$ cat config.mk
export PLATFORM = ihp-sg13g2
export DESIGN_NAME = mem_access_unit_flat
export DESIGN_NICKNAME = d
export VERILOG_FILES = /design/src/rtl/mem_access_unit_if.sv /design/src/rtl/mem_access_unit.sv /design/src/flat_wrapper.sv
export SDC_FILE = /design/constraint.sdc
export NUM_CORES = 1
export LEC_CHECK = 0
export BUFFER_PORTS_ARGS = -buffer_cell sg13g2_buf_2
export CAP_MARGIN = 0
export CORE_MARGIN = 35
export CORE_UTILIZATION = 50
export CTS_CLUSTER_SIZE = 6
export DETAILED_ROUTE_END_ITERATION = 12
export GPL_TIMING_DRIVEN = 0
export HOLD_SLACK_MARGIN = 0.08
export MAX_ROUTING_LAYER = Metal4
export PLACE_DENSITY_LB_ADDON = 0.08
export SLEW_MARGIN = 15
export SYNTH_ARGS = -nofsm -noshare
export SYNTH_HDL_FRONTEND = slang
export SYNTH_SLANG_ARGS = --single-unit
$ cat constraint.sdc
create_clock -name clk -period 1.5 [get_ports clk]
set_clock_uncertainty 0.1 [all_clocks]
set_input_delay 0.075 -clock clk [delete_from_list [all_inputs] [get_ports clk]]
set_output_delay 0.075 -clock clk [all_outputs]
set_load 0.03 [all_outputs]
$ cat src/rtl/mem_access_unit_if.sv
// Data-memory bus between mem_access_unit (master) and the memory (slave):
// a valid/ready request channel and a valid-only read response channel.
interface mem_access_unit_if #(
  parameter int ADDR_W = 32
) ();
  logic              bus_req;
  logic              bus_ready;
  logic              bus_we;
  logic [ADDR_W-1:0] bus_addr;
  logic [31:0]       bus_wdata;
  logic [3:0]        bus_wstrb;
  logic              bus_rvalid;
  logic [31:0]       bus_rdata;

  modport master (
    output bus_req, bus_we, bus_addr, bus_wdata, bus_wstrb,
    input  bus_ready, bus_rvalid, bus_rdata
  );

  modport slave (
    input  bus_req, bus_we, bus_addr, bus_wdata, bus_wstrb,
    output bus_ready, bus_rvalid, bus_rdata
  );
endinterface

$ cat src/rtl/mem_access_unit.sv
// Data-memory responder for the EX/MEM register: formats byte lanes, runs the bus
// transaction and stalls the pipeline until done. MEM_MISALIGN_CHECK_EN enables misalignment traps.
module mem_access_unit #(
  parameter int ADDR_W = 32
) (
  input  logic        clk,
  input  logic        rst_n,
  input  logic        flush,
  input  logic [31:0] instr_ex,
  input  logic        ram_load_access_ex,
  input  logic        ram_store_access_ex,
  input  logic [31:0] ram_load_addr_ex,
  input  logic [31:0] ram_store_addr_ex,
  input  logic [31:0] ram_store_data_ex,
  output logic        stall_n,
  output logic        load_valid,
  output logic [31:0] load_data,
  output logic        misalign_err,
  mem_access_unit_if.master bus
);

  typedef enum logic [1:0] {
    IDLE = 2'd0,
    REQ  = 2'd1,
    RESP = 2'd2,
    DONE = 2'd3
  } state_t;

  state_t            r_state;
  state_t            w_next_state;
  logic              w_stall_n;
  logic              w_access;
  logic              w_is_load;
  logic              w_start;
  logic              w_misalign;
  logic [2:0]        w_funct3;
  logic [31:0]       w_addr;
  logic              w_unused_bits;

  logic              r_bus_req;
  logic              r_bus_we;
  logic [ADDR_W-1:0] r_bus_addr;
  logic [31:0]       r_bus_wdata;
  logic [3:0]        r_bus_wstrb;
  logic              r_load_valid;
  logic [31:0]       r_load_data;
  logic              r_is_load;
  logic [2:0]        r_funct3;
  logic [1:0]        r_ofs;
  logic              r_flushed;

  function automatic logic [3:0] store_strb(input logic [2:0] f3, input logic [1:0] ofs);
    case (f3)
      3'b000:  return 4'b0001 << ofs;
      3'b001:  return 4'b0011 << {ofs[1], 1'b0};
      default: return 4'b1111;
    endcase
  endfunction

  function automatic logic [31:0] store_data(input logic [2:0] f3, input logic [31:0] d);
    case (f3)
      3'b000:  return {4{d[7:0]}};
      3'b001:  return {2{d[15:0]}};
      default: return d;
    endcase
  endfunction

  function automatic logic [31:0] load_fmt(input logic [2:0] f3, input logic [1:0] ofs,
                                           input logic [31:0] rd);
    logic [31:0] sh;
    logic [15:0] h;
    sh = rd >> {ofs, 3'b000};
    h  = ofs[1] ? rd[31:16] : rd[15:0];
    case (f3)
      3'b000:  return {{24{sh[7]}}, sh[7:0]};
      3'b001:  return {{16{h[15]}}, h};
      3'b100:  return {24'h000000, sh[7:0]};
      3'b101:  return {16'h0000, h};
      default: return rd;
    endcase
  endfunction

`ifdef MEM_MISALIGN_CHECK_EN
  logic r_misalign_err;

  function automatic logic is_misaligned(input logic is_ld, input logic [2:0] f3,
                                         input logic [1:0] ofs);
    logic byte_acc;
    logic half_acc;
    byte_acc = is_ld ? (f3[1:0] == 2'b00 && !f3[2] || f3 == 3'b100) : (f3 == 3'b000);
    half_acc = is_ld ? (f3 == 3'b001 || f3 == 3'b101) : (f3 == 3'b001);
    if (byte_acc)      return 1'b0;
    else if (half_acc) return ofs[0];
    else               return (ofs != 2'b00);
  endfunction

  assign w_misalign   = is_misaligned(w_is_load, w_funct3, w_addr[1:0]);
  assign misalign_err = r_misalign_err;
`else
  assign w_misalign   = 1'b0;
  assign misalign_err = 1'b0;
`endif

  // A simultaneous load and store resolves to the load; the store is dropped.
  assign w_is_load     = ram_load_access_ex;
  assign w_access      = ram_load_access_ex | ram_store_access_ex;
  assign w_start       = w_access & ~flush;
  assign w_funct3      = instr_ex[14:12];
  assign w_addr        = w_is_load ? ram_load_addr_ex : ram_store_addr_ex;
  assign w_unused_bits = ^{instr_ex[31:15], instr_ex[11:0]};

  assign stall_n       = w_stall_n | ~rst_n;
  assign load_valid    = r_load_valid;
  assign load_data     = r_load_data;
  assign bus.bus_req   = r_bus_req;
  assign bus.bus_we    = r_bus_we;
  assign bus.bus_addr  = r_bus_addr;
  assign bus.bus_wdata = r_bus_wdata;
  assign bus.bus_wstrb = r_bus_wstrb;

  // State register.
  always_ff @(posedge clk or negedge rst_n) begin
    if (!rst_n) r_state <= IDLE;
    else        r_state <= w_next_state;
  end

  // Next-state and pipeline stall decode.
  always_comb begin
    w_next_state = r_state;
    w_stall_n    = 1'b1;
    case (r_state)
      IDLE: begin
        if (w_start) begin
          w_stall_n    = 1'b0;
          w_next_state = w_misalign ? DONE : REQ;
        end else begin
          w_stall_n    = 1'b1;
          w_next_state = IDLE;
        end
      end
      REQ: begin
        w_stall_n = 1'b0;
        if (bus.bus_ready)  w_next_state = r_is_load ? RESP : DONE;
        else if (flush)     w_next_state = IDLE;
        else                w_next_state = REQ;
      end
      RESP: begin
        w_stall_n = 1'b0;
        if (bus.bus_rvalid) w_next_state = DONE;
        else                w_next_state = RESP;
      end
      DONE: begin
        w_stall_n    = 1'b1;
        w_next_state = IDLE;
      end
      default: begin
        w_stall_n    = 1'b1;
        w_next_state = IDLE;
      end
    endcase
  end

  // Bus request registers, access context and load result.
  always_ff @(posedge clk or negedge rst_n) begin
    if (!rst_n) begin
      r_bus_req    <= 1'b0;
      r_bus_we     <= 1'b0;
      r_bus_addr   <= {ADDR_W{1'b0}};
      r_bus_wdata  <= 32'h0000_0000;
      r_bus_wstrb  <= 4'b0000;
      r_load_valid <= 1'b0;
      r_load_data  <= 32'h0000_0000;
      r_is_load    <= 1'b0;
      r_funct3     <= 3'b000;
      r_ofs        <= 2'b00;
      r_flushed    <= 1'b0;
`ifdef MEM_MISALIGN_CHECK_EN
      r_misalign_err <= 1'b0;
`endif
    end else begin
      r_load_valid <= 1'b0;
`ifdef MEM_MISALIGN_CHECK_EN
      r_misalign_err <= 1'b0;
`endif
      case (r_state)
        IDLE: begin
          if (w_start) begin
            r_is_load <= w_is_load;
            r_funct3  <= w_funct3;
            r_ofs     <= w_addr[1:0];
            r_flushed <= 1'b0;
            if (w_misalign) begin
`ifdef MEM_MISALIGN_CHECK_EN
              r_misalign_err <= 1'b1;
`endif
            end else begin
              r_bus_req   <= 1'b1;
              r_bus_we    <= ~w_is_load;
              r_bus_addr  <= {w_addr[ADDR_W-1:2], 2'b00};
              r_bus_wdata <= w_is_load ? 32'h0000_0000 : store_data(w_funct3, ram_store_data_ex);
              r_bus_wstrb <= w_is_load ? 4'b0000 : store_strb(w_funct3, w_addr[1:0]);
            end
          end
        end
        REQ: begin
          // A flush that coincides with the handshake must still finish the bus transfer.
          if (bus.bus_ready) begin
            r_bus_req <= 1'b0;
            if (flush) r_flushed <= 1'b1;
          end else if (flush) begin
            r_bus_req <= 1'b0;
          end
        end
        RESP: begin
          if (flush) r_flushed <= 1'b1;
          if (bus.bus_rvalid && !r_flushed && !flush) begin
            r_load_data  <= load_fmt(r_funct3, r_ofs, bus.bus_rdata);
            r_load_valid <= 1'b1;
          end
        end
        DONE: begin
          r_flushed <= 1'b0;
        end
        default: begin
          r_bus_req <= 1'b0;
        end
      endcase
    end
  end

endmodule

$ cat src/flat_wrapper.sv
// flat-port wrapper written by rule: the top's interface ports become plain ports
module mem_access_unit_flat 
#(
  parameter int ADDR_W = 32
)
  (clk, rst_n, flush, instr_ex, ram_load_access_ex, ram_store_access_ex, ram_load_addr_ex, ram_store_addr_ex, ram_store_data_ex, stall_n, load_valid, load_data, misalign_err, bus_bus_req, bus_bus_we, bus_bus_addr, bus_bus_wdata, bus_bus_wstrb, bus_bus_ready, bus_bus_rvalid, bus_bus_rdata);
  mem_access_unit_if #(.ADDR_W(ADDR_W)) bus_i ();
  input  logic clk;
  input  logic rst_n;
  input  logic flush;
  input  logic [31:0] instr_ex;
  input  logic ram_load_access_ex;
  input  logic ram_store_access_ex;
  input  logic [31:0] ram_load_addr_ex;
  input  logic [31:0] ram_store_addr_ex;
  input  logic [31:0] ram_store_data_ex;
  output logic stall_n;
  output logic load_valid;
  output logic [31:0] load_data;
  output logic misalign_err;
  output wire logic [$bits(bus_i.bus_req)-1:0] bus_bus_req;
  output wire logic [$bits(bus_i.bus_we)-1:0] bus_bus_we;
  output wire logic [$bits(bus_i.bus_addr)-1:0] bus_bus_addr;
  output wire logic [$bits(bus_i.bus_wdata)-1:0] bus_bus_wdata;
  output wire logic [$bits(bus_i.bus_wstrb)-1:0] bus_bus_wstrb;
  input wire logic [$bits(bus_i.bus_ready)-1:0] bus_bus_ready;
  input wire logic [$bits(bus_i.bus_rvalid)-1:0] bus_bus_rvalid;
  input wire logic [$bits(bus_i.bus_rdata)-1:0] bus_bus_rdata;
  assign bus_bus_req = bus_i.bus_req;
  assign bus_bus_we = bus_i.bus_we;
  assign bus_bus_addr = bus_i.bus_addr;
  assign bus_bus_wdata = bus_i.bus_wdata;
  assign bus_bus_wstrb = bus_i.bus_wstrb;
  assign bus_i.bus_ready = bus_bus_ready;
  assign bus_i.bus_rvalid = bus_bus_rvalid;
  assign bus_i.bus_rdata = bus_bus_rdata;
  mem_access_unit #(.ADDR_W(ADDR_W)) u_core (.clk(clk), .rst_n(rst_n), .flush(flush), .instr_ex(instr_ex), .ram_load_access_ex(ram_load_access_ex), .ram_store_access_ex(ram_store_access_ex), .ram_load_addr_ex(ram_load_addr_ex), .ram_store_addr_ex(ram_store_addr_ex), .ram_store_data_ex(ram_store_data_ex), .stall_n(stall_n), .load_valid(load_valid), .load_data(load_data), .misalign_err(misalign_err), .bus(bus_i));
endmodule
* Word-level counts from Yosys, hierarchy flattened
Index checks and enable logic that the tools add are counted.
Operators by class: bitwise operators 6, reductions and logical operators 13, eq/ne operators 10, muxes and demuxes 25, shift-type cells 3
Operators by type and width (number):
- $pmux W32 S4 | 1
- $mux W32 | 2
- $pmux W32 S2 | 1
- $shr A32 B5 Y8 | 1
- $mux W16 | 1
- $mux W1 | 13
- $pmux W2 S4 | 1
- $pmux W4 S2 | 1
- $eq A3 B1 Y1 const B | 2
- $eq A3 B3 Y1 const B | 2
- $logic_not A3 Y1 | 2
- $reduce_and A2 Y1 | 3
- $eq A2 B2 Y1 const B | 2
- $mux W4 | 1
- $pmux W1 S4 | 1
- $shl A1 B2 Y4 const A | 1
- $shl A2 B2 Y4 const A | 1
- $ne A3 B3 Y1 const B | 1
- $not A1 Y1 | 3
- $pmux W1 S3 | 1
- $reduce_and A3 Y1 | 1
- $eq A2 B1 Y1 const B | 1
- $logic_and A1 B1 Y1 | 2
- $logic_not A1 Y1 | 2
- 9 further kinds | 10
Storage, ports and cells: input bits 167, register bits after elaboration 110, logic and storage cells 69

* Logic depth before layout (Yosys ltp)
Gate-level depths: netlist of the first run.
depth in word-level cells 5, gate-level depth with buffers 8, gate-level depth less buffers 5

* Worst setup path before layout of the first run
No wires, ideal clock.
path type flip-flop to flip-flop, start register u_core.r_state[1], end register u_core.r_bus_wdata[14] (netlist: u_core.bus.bus_wdata[14]), cell stages (with the launch flop) 7, setup time 0.117 ns, clock period less this slack 1.107 ns, path buffers 2, data required time 1.283 ns, arrival time 0.890 ns, path slack 0.393 ns, path through dfrbpq_1 > buf_8 > or2_2 > nor4_2 > buf_8 > a22oi_1 > inv_1
On the way: word-level cells in the longest chain between the ends 2
Ends and longest elaborated chain:
- from (decl) | RTL line mem_access_unit.sv:29 | state_t r_state;
- from (signal assigned) | RTL line mem_access_unit.sv:124 | else r_state <= w_next_state;
- $logic_not A2 Y1 | RTL line mem_access_unit.sv:185 | case (r_state)
- $reduce_and A2 Y1 (no source line)
- to (signal assigned) | RTL line mem_access_unit.sv:200 | r_bus_wdata <= w_is_load ? 32'h0000_0000 : store_data(w_funct3, ram_store_data_ex);
- to (decl) | RTL line mem_access_unit.sv:43 | logic [31:0] r_bus_wdata;
Every way passes these cells. A chain may end at the register's enable or synchronous reset.

* Final worst setup path of the first run
start register u_core.r_ofs[1], end register u_core.r_load_data[11] (netlist: u_core.load_data[11])
On the way: word-level cells in the longest chain between the ends 2, elaborated cells on any way between the ends 3, classes of those cells shift: 1; mux: 2
Ends and longest elaborated chain:
- from (decl) | RTL line mem_access_unit.sv:49 | logic [1:0] r_ofs;
- from (signal assigned) | RTL line mem_access_unit.sv:190 | r_ofs <= w_addr[1:0];
- $shr A32 B5 Y8 / $mux W16 (equally long branches) | RTL line mem_access_unit.sv:72, mem_access_unit.sv:73
- $pmux W32 S4 (*) | RTL line mem_access_unit.sv:74 | case (f3)
- to (signal assigned) | RTL line mem_access_unit.sv:217 | r_load_data <= load_fmt(r_funct3, r_ofs, bus.bus_rdata);
- to (decl) | RTL line mem_access_unit.sv:46 | logic [31:0] r_load_data;
Every way passes the cells marked *; elsewhere a longest branch is shown, timed or not.

==> impl_metrics.env, run 1 <==
export IMPL_outcome="finished with violations"
export IMPL_violations="fanout limit"
export IMPL_p_leak_uw=0.413
export IMPL_busiest_layer="Metal2"
export IMPL_layout_cells_non_filler=1075
export IMPL_layout_drive_gt1_share=0.297
export IMPL_clkTransAtPathRegs_ns=0.03
export IMPL_clk_path_buf_depth=2
export IMPL_p_total_uw=14000
export IMPL_synth_largest_area_cell="dfrbpq_1"
export IMPL_ctsHtreeMaxLevel=4
export IMPL_start_kind="register"
export IMPL_grt_max_degree=17
export IMPL_worstSetupPathType="register to register"
export IMPL_grt_overflow_total=0
export IMPL_netlist_area_um2=10400
export IMPL_dpl_cell_area_um2=13000
export IMPL_n_antenna_cell=0
export IMPL_num_tap_cells=0
export IMPL_die_h_um=214
export IMPL_min_path_type="input port to register"
export IMPL_final_hold_viol_count=0
export IMPL_numCtsBuffers=17
export IMPL_die_area_um2=45800
export IMPL_grt_pass1_vias=6585
export IMPL_die_x_um=214
export IMPL_finalSetupTns_ns=0
export IMPL_synth_area_leaders="dfrbpq_1 (52%), mux2_1 (7.9%), o21ai_1 (6.2%), a21oi_1 (5.3%), nand2_1 (4.9%)"
export IMPL_routed_wirelength_um=37700
export IMPL_grt_usage=0.147
export IMPL_fp_row_count=37
export IMPL_endpoint_kind="register"
export IMPL_ant_nets=0
export IMPL_viasPerCell=6.16
export IMPL_syn_area_per_cell_um2=17.0
export IMPL_arrival_ns=1.52
export IMPL_setup_viol_count_final=0
export IMPL_clk_latency_ns=0.30
export IMPL_wl_metal2_um=19500
export IMPL_fin_area_um2=16200
export IMPL_place_hpwl_um=27600
export IMPL_multi_input_area_um2=4210
export IMPL_critPathTopFamily="buffers and inverters"
export IMPL_max_stage_delay_ns=0.23
export IMPL_yosysTopAreaCellShare=0.520
export IMPL_first_pass_iters=5
export IMPL_wl_metal3_um=15900
export IMPL_timing_max_cap_violations=0
export IMPL_core_area_um2=20100
export IMPL_synth_ff_type="dfrbpq_1"
export IMPL_synth_common_cells="dfrbpq_1 (110), o21ai_1 (71), nand2_1 (70)"
export IMPL_p_per_area_nw_per_um2=863
export IMPL_antenna_found_initial=0
export IMPL_drv_fanout=1
export IMPL_crit_fanout=8
export IMPL_grt_use_metal2=0.273
export IMPL_dr_total_vias=6617
export IMPL_use_metal4=0.00677
export IMPL_fin_util=0.809
export IMPL_seqCellArea_um2=5390
export IMPL_fin_crit_ns=1.45
export IMPL_crit_slowest_cell="dfrbpq_1"
export IMPL_wl_metal4_um=2210
export IMPL_pin_count=272
export IMPL_synth_most_common_cell="dfrbpq_1"
export IMPL_drv_slew=0
export IMPL_ys_warn_count=1
export IMPL_period_share=0.967
export IMPL_path_buf_inv=4
export IMPL_crit_chain="buf_2 > buf_2 > buf_2 > buf_2 > nor2b_1 > a21o_1 > a221oi_1 > a21oi_1"
export IMPL_cts_root_buffer="buf_8"
export IMPL_wl_per_cell_um=35.1
export IMPL_cts_tree="built"
export IMPL_synth_cells=610
export IMPL_area_delta_synth_final_pct=56.6
export IMPL_drt_iter0_drc=506
export IMPL_fillers=738
export IMPL_worstMarginPinSlew_ns=0.269
export IMPL_grt_pass1_wl_um=53300
export IMPL_place_congestion=0.746
export IMPL_nNetsFinal=1242
export IMPL_yosysSeqAreaShare=0.520
export IMPL_cts_sinks=110
export IMPL_vdd_drop_max_mv=13.7
export IMPL_drc=0
export IMPL_max_slew_margin=0.893
export IMPL_required_ns=1.57
export IMPL_synth_cell_types=30
export IMPL_crit_top_cell="buf_2"
export IMPL_gr_usage_metal3=0.157
export IMPL_dp_cells=912
export IMPL_numPortBuffers=237
export IMPL_synth_ff_latch_count=110
export IMPL_initial_core_util=0.516
export IMPL_max_freq_mhz=690
[flip-flops by register name, indices dropped and copies added, names as in the netlist]
signal,cells
u_core.bus.bus_wstrb,4
u_core.r_state,2
u_core.load_valid,1
u_core.r_ofs,2
u_core.bus.bus_addr,30
u_core.r_funct3,3
u_core.bus.bus_wdata,32
u_core.load_data,32
u_core.bus.bus_we,1
u_core.r_flushed,1
u_core.r_is_load,1
u_core.bus.bus_req,1
[per-stage QoR]
step           worst slack [ns]  hold slack (ns)
2_1_floorplan             0.393           0.0706
3_3_place_gp             -0.294            0.162
3_5_place_dp             -0.231            0.172
4_1_cts                 0.00302            0.126
5_1_grt                -0.00882           0.0842
6_report                 0.0502           0.0542
[cell type report]
cell class	instances	area share
flip-flops and latches	110	0.332
repair buffers	444	0.312
multi-input cells	406	0.260
clock buffers	17	0.0462
plain buffers	55	0.0352
inverters	38	0.0129
tie cells	3	0.00134
clock inverters	2	0.000671
[power by group]
part | total (uW) | internal (uW) | switching, uW
Clock | 2450 | 1600 | 854
Sequential | 6320 | 5840 | 479
Combinational | 5230 | 2080 | 3150
[tightest hold or removal path, cell delays in order]
cell and delay [ns]:
buf_4 0.10, nor4_2 0.05, buf_8 0.08, a22oi_1 0.07, inv_1 0.03
[worst paths after layout]
kind,from,endpoint,slack (ns),cells after the start
min in group asynchronous,rst_n,u_core.r_ofs[1],0.26,3
max reg2reg,u_core.r_ofs[1],u_core.load_data[11],0.05,8
min reg2reg,u_core.load_data[3],u_core.load_data[3],0.18,2
min,ram_load_access_ex,u_core.bus.bus_wdata[12],0.05,5
max in group asynchronous,rst_n,u_core.bus.bus_we,0.11,6
max,u_core.r_ofs[1],u_core.load_data[11],0.05,8
[timing repair]
item | 4_1_cts | 5_1_grt
hold endpoints to repair | 108 | 0
setup buffers | 2 | 1
pin swaps | 1 | 2
hold buffers | 142 | 0
resized for setup | 19 | 22
endpoints found under the setup margin | 75 | 85
[metal layers]
metal / vias up / share of wire
Metal1: 3120 / -
Metal3: 329 / 0.42
Metal4: 0 / 0.059
Metal2: 3168 / 0.52
Metal5: - / 0
[cells in the final DEF (no fill, tap or decap)]
master         netlist  layout
a221oi_1            15      15
nand2_2              0       1
nor2_2               1       1
or2_2                1       1
and2_1               2       2
or3_1                1       1
o21ai_1             71      71
mux4_1               1       1
inv_2                1       1
nor3_2               1       1
nor2_1              16      16
or2_1                2       2
nor2b_1             47      46
buf_8                4       9
tielo                1       3
nor2b_2              1       2
nor3_1               5       5
buf_4                8      16
dfrbpq_2             0       1
and3_1               8       8
dlygate4sd3_1        0     141
buf_1               25      65
mux2_1              45      45
a21oi_1             60      60
nand2b_1             9       9
buf_16               0      16
a21o_1              11      11
nor4_2               1       1
a22oi_1             34      34
buf_2               18     269
dfrbpq_1           110     109
nand2_1             70      69
inv_1               37      39
nand3_1              4       4
[cell families (layout without fill, tap and decap cells)]
| family | Yosys count | count (layout) | share of synthesized area |
|---|---|---|---|
| muxes | 46 | 46 | 0.0824 |
| DFF | 110 | 110 | 0.520 |
| AOI/OAI and AO/OA | 191 | 191 | 0.185 |
| and+or+nand+nor | 169 | 169 | 0.139 |
| other | 1 | 3 | 0.000700 |
| buffers and inverters | 93 | 556 | 0.0737 |
(Power assumes the default switching activity.)
==> run 2: changes to the inputs <==
Settings changed: CORE_MARGIN 35 to unset, CTS_BUF_LIST set to sg13g2_buf_8.
==> impl_metrics.env, run 2 (synthesis gave the netlist of run 1 again) <==
export IMPL_nNetsFinal=1240
export IMPL_p_per_area_nw_per_um2=821
export IMPL_initial_core_util=0.516
export IMPL_min_path_type="input port to async pin"
export IMPL_drc=0
export IMPL_area_delta_synth_final_pct=51.9
export IMPL_layout_cells_non_filler=1073
export IMPL_fin_crit_ns=1.42
export IMPL_drv_fanout=1
export IMPL_final_hold_viol_count=0
export IMPL_vdd_drop_max_mv=14.0
export IMPL_die_h_um=179
export IMPL_place_hpwl_um=23400
export IMPL_drt_iter0_drc=373
export IMPL_wl_metal4_um=2130
export IMPL_final_common_cell="buf_2"
export IMPL_wl_per_cell_um=30.9
export IMPL_n_antenna_cell=0
export IMPL_crit_fanout=8
export IMPL_die_x_um=179
export IMPL_r2r_end="u_core.load_data[11]"
export IMPL_max_slew_margin=0.894
export IMPL_grt_pass1_vias=6636
export IMPL_num_tap_cells=0
export IMPL_crit_slowest_cell="dfrbpq_1"
export IMPL_max_stage_delay_ns=0.23
export IMPL_place_congestion=0.754
export IMPL_grt_max_degree=17
export IMPL_arrival_ns=1.42
export IMPL_clk_path_buf_depth=2
export IMPL_cts_root_buffer="buf_8"
export IMPL_drv_slew=0
export IMPL_wl_metal2_um=17500
export IMPL_fillers=826
export IMPL_numPortBuffers=237
export IMPL_r2r_start="u_core.r_ofs[1]"
export IMPL_cts_sinks=110
export IMPL_violations="fanout limit"
export IMPL_grt_usage=0.189
export IMPL_seqCellArea_um2=5390
export IMPL_r2r_slack_ns=0.08
export IMPL_final_cell_mix="buf_2 (270), dlygate4sd3_1 (134), dfrbpq_1 (110)"
export IMPL_numCtsBuffers=17
export IMPL_ant_nets=0
export IMPL_p_leak_uw=0.417
export IMPL_setup_viol_count_final=0
export IMPL_startpoint="u_core.r_ofs[1]"
export IMPL_multi_input_area_um2=4210
export IMPL_core_area_um2=20100
export IMPL_required_ns=1.50
export IMPL_clk_latency_ns=0.23
export IMPL_pin_count=272
export IMPL_grt_overflow_total=0
export IMPL_dr_total_vias=6503
export IMPL_fp_row_count=37
export IMPL_grt_pass1_wl_um=49100
export IMPL_worst_r2r_cell_count=8
export IMPL_die_area_um2=32000
export IMPL_start_kind="register"
export IMPL_dp_cells=913
export IMPL_crit_top_cell="buf_2"
export IMPL_clkTransAtPathRegs_ns=0.03
export IMPL_period_share=0.947
export IMPL_timing_max_cap_violations=0
export IMPL_ctsHtreeMaxLevel=4
export IMPL_worstSetupPathType="register to register"
export IMPL_layout_drive_gt1_share=0.294
export IMPL_viasPerCell=6.06
export IMPL_max_freq_mhz=704
export IMPL_cts_tree="built"
export IMPL_outcome="finished with violations"
export IMPL_endpoint_kind="register"
export IMPL_first_pass_iters=4
export IMPL_crit_chain="buf_2 > buf_2 > buf_2 > buf_2 > nor2b_1 > a21o_1 > a221oi_1 > a21oi_1"
export IMPL_fin_util=0.785
export IMPL_wl_metal3_um=13500
export IMPL_routed_wirelength_um=33200
export IMPL_antenna_found_initial=0
export IMPL_worstMarginPinSlew_ns=0.265
-- run 2: final cells by class --
cell class	count	share of cell area
tie cells	3	0.00138
clock inverters	2	0.000691
multi-input cells	406	0.267
plain buffers	55	0.0354
flip-flops and latches	110	0.342
clock buffers	17	0.0255
inverters	38	0.0132
repair buffers	442	0.314
-- run 2: what timing repair did --
action                                  CTS  global route
endpoints found under the setup margin   77            73
pin swaps                                 1             7
resized for setup                        13            21
setup buffers                             2             5
endpoints found under the hold margin   104             0
hold buffers                            134             0
-- run 2: layer usage --
layer	vias to the layer above	part of all wire	track usage
Metal1	3113	-	-
Metal2	3081	0.53	0.357
Metal3	309	0.41	0.195
Metal4	0	0.064	0.0128
Metal5	-	0	-
-- run 2: report_power, final --
| group | switching, uW | total (uW) | internal [uW] |
|---|---|---|---|
| logic | 3050 | 5080 | 2040 |
| clock network | 721 | 1550 | 832 |
| registers | 464 | 6300 | 5830 |
-- run 2: metrics by stage --
step	cell area, um2	hold slack [ns]	setup WS [ns]	setup TNS (ns)	total power [uW]
global route	15800	0.108	-0.00202	-0.00202	13500
floorplan	10400	0.0706	0.393	0	9060
global placement	12500	0.165	-0.308	-26.87	10700
CTS	15600	0.100	0.0104	0	12800
detailed placement	13000	0.165	-0.236	-10.03	11000
finish	15800	0.114	0.0801	0	12900
-- run 2: how the worst max path moves through the flow --
stage                                to  slack, ns
6_report           u_core.load_data[11]       0.08
5_1_grt             u_core.load_data[1]     -0.002
4_1_cts            u_core.load_data[11]       0.01
3_5_place_dp    u_core.bus.bus_addr[20]      -0.24
3_3_place_gp                    stall_n      -0.31
2_1_floorplan  u_core.bus.bus_wdata[14]       0.39
-- run 2: worst max-delay path, delay by kind of cell (launching register included) --
family	cells	cell delay [ns]
AOI/OAI and AO/OA	3	0.39
DFF	1	0.23
buffers and inverters	4	0.52
and+or+nand+nor	1	0.05
==> run 3: changes to the inputs <==
Settings changed: CORE_ASPECT_RATIO set to 2, CORE_UTILIZATION 50 to 54, CTS_CLUSTER_DIAMETER set to 100.
Clock period 1.5 ns to 1.8 ns, I/O delays scaled along.
==> impl_metrics.env, run 3 (synthesis gave the netlist of run 1 again) <==
export IMPL_initial_core_util=0.552
export IMPL_dpl_cell_area_um2=13000
export IMPL_layout_drive_gt1_share=0.276
export IMPL_die_h_um=231
export IMPL_grt_pass1_vias=6664
export IMPL_antenna_found_initial=0
export IMPL_wl_metal2_um=17300
export IMPL_fin_crit_ns=1.68
export IMPL_p_per_area_nw_per_um2=698
export IMPL_setup_viol_count_final=0
export IMPL_grt_pass1_wl_um=52800
export IMPL_clk_latency_ns=0.24
export IMPL_vdd_drop_max_mv=10.4
export IMPL_crit_slowest_cell="dfrbpq_1"
export IMPL_drv_slew=0
export IMPL_numCtsBuffers=17
export IMPL_final_common_cell="buf_2"
export IMPL_final_cell_mix="buf_2 (257), dlygate4sd3_1 (127), dfrbpq_1 (110)"
export IMPL_viasPerCell=6.51
export IMPL_wl_per_cell_um=34.1
export IMPL_core_area_um2=18800
export IMPL_cts_root_buffer="buf_8"
export IMPL_num_tap_cells=0
export IMPL_wl_metal4_um=5320
export IMPL_area_delta_synth_final_pct=49.7
export IMPL_first_pass_iters=4
export IMPL_crit_fanout=8
export IMPL_p_total_uw=10800
export IMPL_rsz0062_at_grt="no"
export IMPL_die_area_um2=30700
export IMPL_arrival_ns=1.67
export IMPL_required_ns=1.79
export IMPL_max_slew_margin=0.884
export IMPL_p_leak_uw=0.367
export IMPL_worstSetupPathType="register to register"
export IMPL_die_x_um=133
export IMPL_drv_fanout=1
export IMPL_r2r_start="u_core.r_state[0]"
export IMPL_nNetsFinal=1228
export IMPL_n_antenna_cell=0
export IMPL_pin_count=272
export IMPL_path_buf_inv=7
export IMPL_max_stage_delay_ns=0.19
export IMPL_numPortBuffers=237
export IMPL_fin_area_um2=15500
export IMPL_fp_row_count=51
export IMPL_crit_chain="buf_8 > buf_1 > nor2b_1 > nand3_1 > buf_1 > buf_2 > buf_1 > buf_2 > buf_1 > a22oi_1"
export IMPL_routed_wirelength_um=36200
export IMPL_worstMarginPinSlew_ns=0.290
export IMPL_dr_total_vias=6906
export IMPL_worst_r2r_cell_count=10
export IMPL_max_freq_mhz=595
export IMPL_ant_nets=0
export IMPL_cts_tree="built"
export IMPL_place_congestion=0.780
export IMPL_violations="fanout limit"
export IMPL_holdPathEnd="u_core.load_data[2]"
export IMPL_fin_util=0.826
export IMPL_cts_sinks=110
export IMPL_timing_max_cap_violations=0
export IMPL_start_kind="register"
export IMPL_wl_metal3_um=13600
export IMPL_hp_start="bus_bus_rdata[2]"
export IMPL_final_hold_viol_count=0
export IMPL_grt_usage=0.221
export IMPL_r2r_end="u_core.load_data[17]"
export IMPL_drt_iter0_drc=869
export IMPL_min_path_cells=3
export IMPL_outcome="finished with violations"
export IMPL_endpoint_kind="register"
export IMPL_ctsHtreeMaxLevel=4
export IMPL_dp_cells=912
export IMPL_drc=0
export IMPL_place_hpwl_um=25300
export IMPL_finalSetupTns_ns=0
export IMPL_period_share=0.933
export IMPL_critPathTopFamily="buffers and inverters"
export IMPL_grt_overflow_total=0
export IMPL_min_path_type="input port to register"
export IMPL_layout_cells_non_filler=1061
export IMPL_r2r_slack_ns=0.12
export IMPL_crit_top_cell="buf_1"
export IMPL_grt_max_degree=17
export IMPL_clkTransAtPathRegs_ns=0.04
export IMPL_clk_path_buf_depth=2
run 3: power breakdown:
group / internal, uW / switching [uW]
Sequential: 4860 / 422
Combinational: 1630 / 2630
Clock: 693 / 592
run 3: through the flow:
stage               hold slack (ns)  setup WS, ns
global route                 0.0819        0.0116
detailed placement            0.175        0.0704
CTS                          0.0810        0.0615
finish                       0.0656         0.121
global placement              0.171        -0.106
floorplan                    0.0856         0.693
run 3: worst max-delay path by stage:
stage | cells after the start | end | from
3_3_place_gp | 3 | stall_n | rst_n
6_report | 10 | u_core.load_data[17] | u_core.r_state[0]
4_1_cts | 11 | u_core.bus.bus_addr[8] | u_core.r_state[0]
2_1_floorplan | 6 | u_core.bus.bus_wdata[14] | u_core.r_state[1]
3_5_place_dp | 11 | u_core.bus.bus_addr[21] | u_core.r_state[0]
5_1_grt | 8 | u_core.load_data[10] | u_core.r_ofs[1]
run 3: cell type report:
cell class,instances,area [um2]
Sequential cell,110,5390
Inverter,38,209
Buffer,55,555
Timing Repair Buffer,430,4720
Multi-Input combinational cell,406,4210
Clock buffer,17,401
Fill cell,649,3270
Clock inverter,2,10.9
Tie cell,3,21.8
run 3: what timing repair did:
action	4_1_cts	5_1_grt
gates resized for setup	0	2
setup buffers	0	3
hold buffers	126	1
endpoints found under the setup margin	0	41
hold endpoints to repair	98	1
run 3: tightest hold or removal path: stages:
cell and delay [ns]:
buf_2 0.06, a221oi_1 0.10, o21ai_1 0.09
run 3: routing by layer:
| layer | track usage | vias up | part of all wire |
|---|---|---|---|
| Metal1 | - | 3095 | - |
| Metal2 | 0.417 | 3231 | 0.48 |
| Metal3 | 0.199 | 580 | 0.38 |
| Metal4 | 0.0533 | 0 | 0.15 |
| Metal5 | - | - | 0 |
